## src/rtl/ntlm_cand_enum.sv

```systemverilog
// ntlm_cand_enum: walks charset^0..charset^MAX_LEN in odometer order and streams each
// candidate as a padded UTF-16LE MD4 block over a valid/ready interface.
// Optional feature macro: NTCAND_RESUME_EN adds resume_load/resume_pw/resume_len so
// enumeration can restart from an arbitrary password instead of the empty one.
module ntlm_cand_enum #(
    parameter int unsigned MAX_LEN  = 20,
    parameter logic [7:0]  MIN_CHAR = 8'h20,
    parameter logic [7:0]  MAX_CHAR = 8'h7E,
    parameter int unsigned COUNT_W  = 48
) (
    input  logic                 clk,
    input  logic                 rst,
    input  logic                 start,
    input  logic                 stop,
`ifdef NTCAND_RESUME_EN
    input  logic                 resume_load,
    input  logic [8*MAX_LEN-1:0] resume_pw,
    input  logic [4:0]           resume_len,
`endif
    output logic                 out_valid,
    input  logic                 out_ready,
    output logic [511:0]         md4_block,
    output logic [8*MAX_LEN-1:0] cand_pw,
    output logic [4:0]           cand_len,
    output logic [COUNT_W-1:0]   cand_count,
    output logic                 busy,
    output logic                 exhausted
);
    localparam logic [4:0]   LEN_MAX     = 5'(MAX_LEN);
    // Empty password: only the 0x80 pad in byte 0, bit length zero.
    localparam logic [511:0] EMPTY_BLOCK = 512'h80;

    typedef enum logic [1:0] {S_IDLE, S_RUN, S_DONE} state_t;
    state_t state;

    // UTF-16LE chars, 0x80 pad at byte 2L, 16*L bit length little-endian at byte 56.
    function automatic logic [511:0] make_block(input logic [8*MAX_LEN-1:0] pw,
                                                input logic [4:0]           len);
        logic [511:0] blk;
        logic [8:0]   pad_bit;
        blk = '0;
        for (int unsigned i = 0; i < MAX_LEN; i++) begin
            if (i < 32'(len)) blk[16*i +: 8] = pw[8*i +: 8];
        end
        pad_bit              = {len, 4'b0000};
        blk[pad_bit +: 8]    = 8'h80;
        blk[448 +: 64]       = 64'({len, 4'b0000});
        return blk;
    endfunction

    logic [8*MAX_LEN-1:0] nxt_pw;
    logic [4:0]           nxt_len;
    logic                 nxt_end;
    logic                 carry;
    int unsigned          idx;

    // Odometer successor of the current candidate; nxt_end flags carry out of the longest length.
    always_comb begin
        nxt_pw  = cand_pw;
        nxt_len = cand_len;
        nxt_end = 1'b0;
        carry   = 1'b1;
        idx     = 0;
        if (cand_len == 5'd0) begin
            nxt_pw       = '0;
            nxt_pw[7:0]  = MIN_CHAR;
            nxt_len      = 5'd1;
        end else begin
            for (int unsigned j = 0; j < MAX_LEN; j++) begin
                idx = MAX_LEN - 1 - j;
                if (idx < 32'(cand_len) && carry) begin
                    if (cand_pw[8*idx +: 8] == MAX_CHAR) begin
                        nxt_pw[8*idx +: 8] = MIN_CHAR;
                    end else begin
                        nxt_pw[8*idx +: 8] = cand_pw[8*idx +: 8] + 8'd1;
                        carry              = 1'b0;
                    end
                end
            end
            if (carry) begin
                if (cand_len == LEN_MAX) begin
                    nxt_end = 1'b1;
                end else begin
                    nxt_len = cand_len + 5'd1;
                    for (int unsigned i = 0; i < MAX_LEN; i++) begin
                        nxt_pw[8*i +: 8] = (i < 32'(nxt_len)) ? MIN_CHAR : 8'h00;
                    end
                end
            end
        end
    end

    logic                 go;
    logic [8*MAX_LEN-1:0] load_pw;
    logic [4:0]           load_len;

`ifdef NTCAND_RESUME_EN
    // Entry point for RUN: sanitised resume password when loading, else the empty password.
    always_comb begin
        go       = start | resume_load;
        load_pw  = '0;
        load_len = '0;
        if (resume_load) begin
            load_len = (resume_len > LEN_MAX) ? LEN_MAX : resume_len;
            for (int unsigned i = 0; i < MAX_LEN; i++) begin
                if (i < 32'(load_len)) begin
                    if (resume_pw[8*i +: 8] < MIN_CHAR || resume_pw[8*i +: 8] > MAX_CHAR)
                        load_pw[8*i +: 8] = MIN_CHAR;
                    else
                        load_pw[8*i +: 8] = resume_pw[8*i +: 8];
                end
            end
        end
    end
`else
    // Entry point for RUN: always the empty password.
    always_comb begin
        go       = start;
        load_pw  = '0;
        load_len = '0;
    end
`endif

    // Control FSM with registered stream outputs; the block is registered with the candidate.
    always_ff @(posedge clk or posedge rst) begin
        if (rst) begin
            state      <= S_IDLE;
            out_valid  <= 1'b0;
            busy       <= 1'b0;
            exhausted  <= 1'b0;
            cand_len   <= '0;
            cand_pw    <= '0;
            cand_count <= '0;
            md4_block  <= EMPTY_BLOCK;
        end else begin
            case (state)
                S_IDLE, S_DONE: begin
                    if (go) begin
                        state      <= S_RUN;
                        out_valid  <= 1'b1;
                        busy       <= 1'b1;
                        exhausted  <= 1'b0;
                        cand_count <= '0;
                        cand_pw    <= load_pw;
                        cand_len   <= load_len;
                        md4_block  <= make_block(load_pw, load_len);
                    end
                end
                S_RUN: begin
                    if (stop) begin
                        state     <= S_IDLE;
                        out_valid <= 1'b0;
                        busy      <= 1'b0;
                    end else if (out_valid && out_ready) begin
                        if (cand_count != '1) cand_count <= cand_count + 1'b1;
                        if (nxt_end) begin
                            state     <= S_DONE;
                            out_valid <= 1'b0;
                            busy      <= 1'b0;
                            exhausted <= 1'b1;
                        end else begin
                            cand_pw   <= nxt_pw;
                            cand_len  <= nxt_len;
                            md4_block <= make_block(nxt_pw, nxt_len);
                        end
                    end
                end
                default: state <= S_IDLE;
            endcase
        end
    end
endmodule
```

## config.mk

```make
export PLATFORM = asap7
export DESIGN_NAME = ntlm_cand_enum
export DESIGN_NICKNAME = d
export VERILOG_FILES = /design/src/rtl/ntlm_cand_enum.sv
export SDC_FILE = /design/constraint.sdc
export NUM_CORES = 1
export LEC_CHECK = 0
export ABC_AREA = 1
export BUFFER_PORTS_ARGS = -buffer_cell BUFx2_ASAP7_75t_R
export CAP_MARGIN = 20
export CORE_MARGIN = 0.5
export CORE_UTILIZATION = 55
export CORNER = WC
export DETAILED_ROUTE_END_ITERATION = 7
export PLACE_DENSITY = 0.84
export SYNTH_ARGS = -nofsm -noshare
export SYNTH_HDL_FRONTEND = slang
export SYNTH_SLANG_ARGS = --single-unit
```

## constraint.sdc

```tcl
# times in ps, capacitances in fF
create_clock -name clk -period 3080 [get_ports clk]
set_clock_uncertainty 20 [all_clocks]
set_input_delay 154 -clock clk [delete_from_list [all_inputs] [get_ports clk]]
set_output_delay 154 -clock clk [all_outputs]
set_load 3 [all_outputs]
```

### Yosys cells after proc, flatten, opt, wreduce, memory -nomap -nowiden

Index checks and enable logic that the tools add are counted.

| storage, ports and cells | value |
|---|---|
| flip-flop bits (word level) | 729 |
| input bits | 5 |
| output and inout bits | 728 |

| cells by class | value |
|---|---|
| mux-type cells | 265 |
| reduce and logical (&&, ||, !) cells | 29 |
| $lt $le $gt $ge | 60 |
| add/subtract/negate cells | 23 |
| shifts and indexed selects | 2 |
| eq/ne operators | 32 |

Operators by type and width:

| cell | number |
|---|---|
| 512-bit two-way mux | 4 |
| 160-bit two-way mux | 7 |
| 8-bit two-way mux | 140 |
| 512-bit case mux with 2 select lines | 1 |
| 512-bit bitwise mux | 1 |
| 8-bit by 11-bit variable shift with 512-bit output, first input constant | 1 |
| 8-bit by 11-bit variable part select with 512-bit output, first input constant | 1 |
| 160-bit case mux with 2 select lines | 1 |
| 48-bit two-way mux | 4 |
| 8-bit by 1-bit adder with 8-bit output, second input constant | 20 |
| 8-bit by 7-bit equality test with 1-bit output, second input constant | 20 |
| 4-bit by 5-bit less-than comparator with 1-bit output, first input constant | 24 |
| 6-bit two-way mux | 20 |
| 48-bit case mux with 2 select lines | 1 |
| 1-bit two-way mux | 71 |
| 3-bit by 5-bit less-than comparator with 1-bit output, first input constant | 12 |
| 5-bit less-than comparator, first input constant | 12 |
| 48-bit by 1-bit adder with 48-bit output, second input constant | 1 |
| 48-bit inequality test, second input constant | 1 |
| 5-bit two-way mux | 7 |
| 1-bit by 5-bit less-than comparator with 1-bit output, first input constant | 6 |
| 2-bit by 5-bit less-than comparator with 1-bit output, first input constant | 6 |
| 1-bit logical AND | 20 |
| 5-bit AND reduction | 3 |
| other kinds (17) | 27 |

### Depth between registers and ports, before layout

| depth | value |
|---|---|
| depth in word-level cells | 74 |
| depth in mapped cells | 25 |
| mapped depth without buffers | 23 |

### Worst setup path before layout

OpenSTA, ideal clock, no wires.

| timing path | value |
|---|---|
| path type | register to register |
| start point | register cand_pw[133] |
| end point | register md4_block[160] |
| cell stages (with the launch flop) | 21 |
| setup time | 39.3 ps |
| arrival time | 957.9 ps |
| path slack | 2062.8 ps |
| period minus slack after synthesis | 1017.2 ps |
| cell sequence | DFFASRHQNx1 -> INVx1 -> AND4x1 -> AOI21x1 -> NOR3x2 -> NAND3x2 -> AOI211x1 -> NAND3x1 -> AOI211x1 -> AOI21x1 -> AOI211x1 -> NAND3x1 -> NOR2x2 -> NAND2x2 -> OAI21x1 -> NOR2x1 -> AO21x1 -> BUFx4f -> AO21x1 -> BUFx3 -> OAI22x1 |

| on the way | value |
|---|---|
| cells in the longest elaborated chain, start to end | 65 |
| elaborated cells on any way between the ends | 92 |
| those cells by class | add/sub: 1; order compare: 1; eq/ne: 2; shift: 2; mux: 69; reduce/logical: 17 |

RTL lines:

| what | RTL line | source |
|---|---|---|
| start: declaration | 23 | `output logic [8*MAX_LEN-1:0] cand_pw,` |
| start signal: assignment | 144 | `cand_pw <= load_pw;` |
| start signal: assignment | 162 | `cand_pw <= nxt_pw;` |
| 8-bit by 7-bit equality test with 1-bit output * | 72 | `if (cand_pw[8*idx +: 8] == MAX_CHAR) begin` |
| 1-bit two-way mux * | 72 |  |
| 1-bit two-way mux * | 71 | `if (idx < 32'(cand_len) && carry) begin` |
| 1-bit two-way mux * | 64 | `if (cand_len == 5'd0) begin` |
| 1-bit two-way mux / 1-bit logical AND (equally long branches) | 72, 71 |  |
| 1-bit two-way mux * | 71 |  |
| 1-bit two-way mux * | 64 |  |
| 1-bit two-way mux / 1-bit logical AND (equally long branches) | 72, 71 |  |
| [4 not listed] | - |  |
| 1-bit two-way mux * | 64 |  |
| 1-bit two-way mux / 1-bit logical AND (equally long branches) | 72, 71 |  |
| 1-bit two-way mux * | 71 |  |
| 1-bit two-way mux * | 64 |  |
| 1-bit two-way mux / 1-bit logical AND (equally long branches) | 72, 71 |  |
| 1-bit two-way mux * | 71 |  |
| 1-bit two-way mux * | 64 |  |
| parallel branches: the longest is 46 deep, another holds 1-bit two-way mux | - |  |
| end signal: assignment | 146 | `md4_block <= make_block(load_pw, load_len);` |
| end signal: assignment | 164 | `md4_block <= make_block(nxt_pw, nxt_len);` |
| end: declaration | 22 | `output logic [511:0] md4_block,` |

Every way passes the cells marked *. The select of a mux whose other input is x is not followed.
A chain may end at the register's enable or synchronous reset.

### Worst setup path in the final report

| timing path | value |
|---|---|
| start point | register cand_len[1] |
| end point | register md4_block[257] |

| on the way | value |
|---|---|
| cells in the longest elaborated chain, start to end | 73 |
| elaborated cells on any way between the ends | 127 |
| those cells by class | add/sub: 2; order compare: 21; eq/ne: 2; shift: 2; mux: 79; reduce/logical: 21 |

RTL lines:

| what | RTL line | source |
|---|---|---|
| start: declaration | 24 | `output logic [4:0] cand_len,` |
| start signal: assignment | 145 | `cand_len <= load_len;` |
| start signal: assignment | 163 | `cand_len <= nxt_len;` |
| parallel branches: the longest is 73 deep, another holds 5-bit less-than comparator | - |  |

Parallel ways; which one is timed is not known. The select of a mux whose other input is x is not followed.

==> results_dict.tcl <==
set metrics [dict create \
    status "completed" \
    die_w_um 26 \
    report.final.hold_viol_count 0 \
    tritoncts "built" \
    num_antenna_cells 0 \
    first_pass_iters 4 \
    layout-drive-gt1-share 0.208 \
    power_density_nw_per_um2 962 \
    stdcell_area_um2 381 \
    synthTopCellsByArea "DFFASRHQNx1 (42%), BUFx2 (11%), INVx1 (6.1%)" \
    worstPathMaxFanout 83 \
    synth_top_cell_by_area "DFFASRHQNx1" \
    drt-total-wl_mm 8.50 \
    clk_pin_slew_worst_paths_ps 25 \
    cts.sinks 378 \
    grt_max_degree 84 \
    start_kind "register" \
    report.final.slew_viol_count 0 \
    portBuffers 393 \
    grt_pass1_vias 22368 \
    cts_resized 0 \
    dp_hpwl_mm 6.59 \
    worstSkewPairLatency_ps 139 \
    yosys_warnings 1 \
    fin_crit_sh 0.463 \
    hp-class "in2reg" \
    dieArea_um2 676 \
    p_leak_nw 4270 \
    syn_area_um2 344 \
    grt_overflow_total 0 \
    r2r_setup_slack_ps 1655 \
    grt_pass1_wl_mm 12.5 \
    relSlewSlack 0.185 \
    postSynthCellCount 2721 \
    avgSynthCellArea_um2 0.126 \
    finalSetupTns_ps 0 \
    worst_pin_slew_ps 261 \
    rsz0062_at_grt "false" \
    synth-simple-area-share 0.194 \
    worstHoldPathCells 3 \
    seqCellArea_um2 143 \
    synth_compound_area_frac 0.180 \
    setup_viol 0 \
    postCtsHoldBufs 0 \
    synth_xor_area_frac 0.0313 \
    coreArea_um2 620 \
    holdCritStartpoint "start" \
    synth.top_cell.area_share 0.417 \
    multiInputGateArea_um2 139 \
    fp-row-count 92 \
    critical_path_class "reg2reg" \
    nNetsFinal 3350 \
    drt_iter0_drc 669 \
    root_buffer "BUFx8" \
    period_needed_ps 1425 \
    ys_seq_elements 378 \
    dieHeight_um 26 \
    required_ps 3149 \
    cts_setup_buffers 0 \
    rr_endpoint "md4_block[257]" \
    place_area_um2 372 \
    post-route-drc-count 0 \
    timing.rr.start "cand_len[1]" \
    synth-main-ff-cell "DFFASRHQNx1" \
    ys_types 42 \
    crit_path_end_kind "register" \
    synth_fa_ha_area_frac 0 \
    vias_per_cell 7.27 \
    worstPathArrival_ps 1494 \
    ir_drop_mv 0.853 \
    clockBufferDepth 3 \
    ff2ff_path_depth 21 \
    flow.area_growth_from_synthesis_pct 11.0 \
    cts-buffers-inserted 23 \
    grt_util_all_layers 0.146 \
    synth_comb_area_leader "simple AND/OR/NAND/NOR gates" \
    hold_end "cand_count[46]" \
    max_freq_mhz 702 \
    h-tree-depth 1 \
    wl_per_cell_um 2.40 \
    synth-seq-area-share 0.417 \
    fillerInstances 3362 \
    p_total_mw 0.367 \
    num_vias 25758 \
    ioPinCount 733 \
    place.gp.congestion 0.619 \
    drv_cap 0 \
    synthArstFlopShare 1.00 \
    ant_nets 0 \
    start_util 0.555 \
]
-- cells by family (layout without fill, tap and decap cells) --
kind of cell              Yosys count  count (layout)
buffers and inverters            1026             951
and+or+nand+nor                   708             708
AOI/OAI and AO/OA                 540             540
DFF                               378             378
xor gates and xnor gates           67              67
other                               2             717
-- report_power, final --
part           switching [mW]  internal [mW]
logic                   0.153         0.0438
registers             0.00522         0.0730
clock network          0.0412         0.0468
-- worst max path at each step --
stage,start,to,slack [ps],cells after the start
after floorplan,rst,md4_block[7],618,1
after global placement,cand_len[2],md4_block[114],1729,20
after detailed placement,cand_len[1],cand_pw[60],1698,21
after CTS,cand_len[2],cand_pw[60],1695,20
after global routing,cand_len[1],md4_block[257],1613,21
final,cand_len[1],md4_block[257],1655,21
-- cells in the final DEF, fill, tap and decap left out, types with 23 or more instances in the layout --
master         n
INVx1        475
BUFx2        402
DFFASRHQNx1  378
TIEHIx1      378
TIELOx1      339
AND3x1       162
NOR2x1       149
AO21x1       138
NAND2x1      136
OAI21x1      115
AND2x2        87
AO32x1        86
OAI22x1       77
XOR2x2        67
OR3x1         57
AOI21x1       50
AND4x1        31
OA21x2        29
INVx2         23
-- cells in the mapped netlist (all sizes together) (16+ instances only) --
cell type,instances
OR4,17
XOR2,67
OA21,29
AND3,163
NAND2,146
OAI22,77
DFFASRHQN,378
AND4,31
INV,503
AO21,140
NOR2,157
OR3,57
AND5,16
OAI21,115
NAND3,17
AND2,88
AOI21,50
BUF,523
AO32,86
AO22,18
-- stage by stage --
stage / worst slack (ps) / hold slack [ps] / std cells / util
2_1_floorplan: 618 / 59.2 / 3436 / -
3_3_place_gp: 1729 / 61.5 / 3504 / 0.600
3_5_place_dp: 1698 / 62.9 / 3504 / 0.600
4_1_cts: 1695 / 42.8 / 3545 / 0.616
5_1_grt: 1613 / 42.4 / 3545 / 0.616
6_report: 1655 / 47.5 / 3545 / 0.616
-- cell type report --
type	count	share of cell area
flip-flops and latches	378	0.376
repair buffers	407	0.0787
clock buffers	35	0.0228
tie cells	717	0.0822
multi-input cells	1315	0.365
well taps	184	0.0141
inverters	503	0.0595
clock inverters	6	0.00222
-- flip-flops by register name (all words and copies together), names as in the netlist --
register and cells:
busy 1, exhausted 1, cand_count 48, md4_block 162, state 2, cand_pw 160, cand_len 4
-- worst max-delay path, stage by stage, from the launching register on --
cell and delay, ps:
DFFASRHQNx1 162, INVx8 34, NAND2x2 32, AOI21x1 32, OAI21x1 43, NAND3x2 42
NOR3x2 45, NAND3x2 33, AOI211x1 42, NAND3x1 46, AOI211x1 44, AOI21x1 40
AOI211x1 36, NAND3x1 54, NOR2x2 51, NAND2x2 99, NOR2x1 61, AO21x2 63
BUFx5 90, BUFx2 140, OR4x1 93, OAI22x1 25
-- per-layer routing --
layer	up-vias	GRT usage	wire length, µm
M7	-	0	0
M6	0	0	1
M5	2	0.0345	369
M4	536	0.0622	1480
M3	2602	0.289	4030
M2	13702	0.334	2620
M1	8916	-	-
Power figures use the tool's default switching activity.
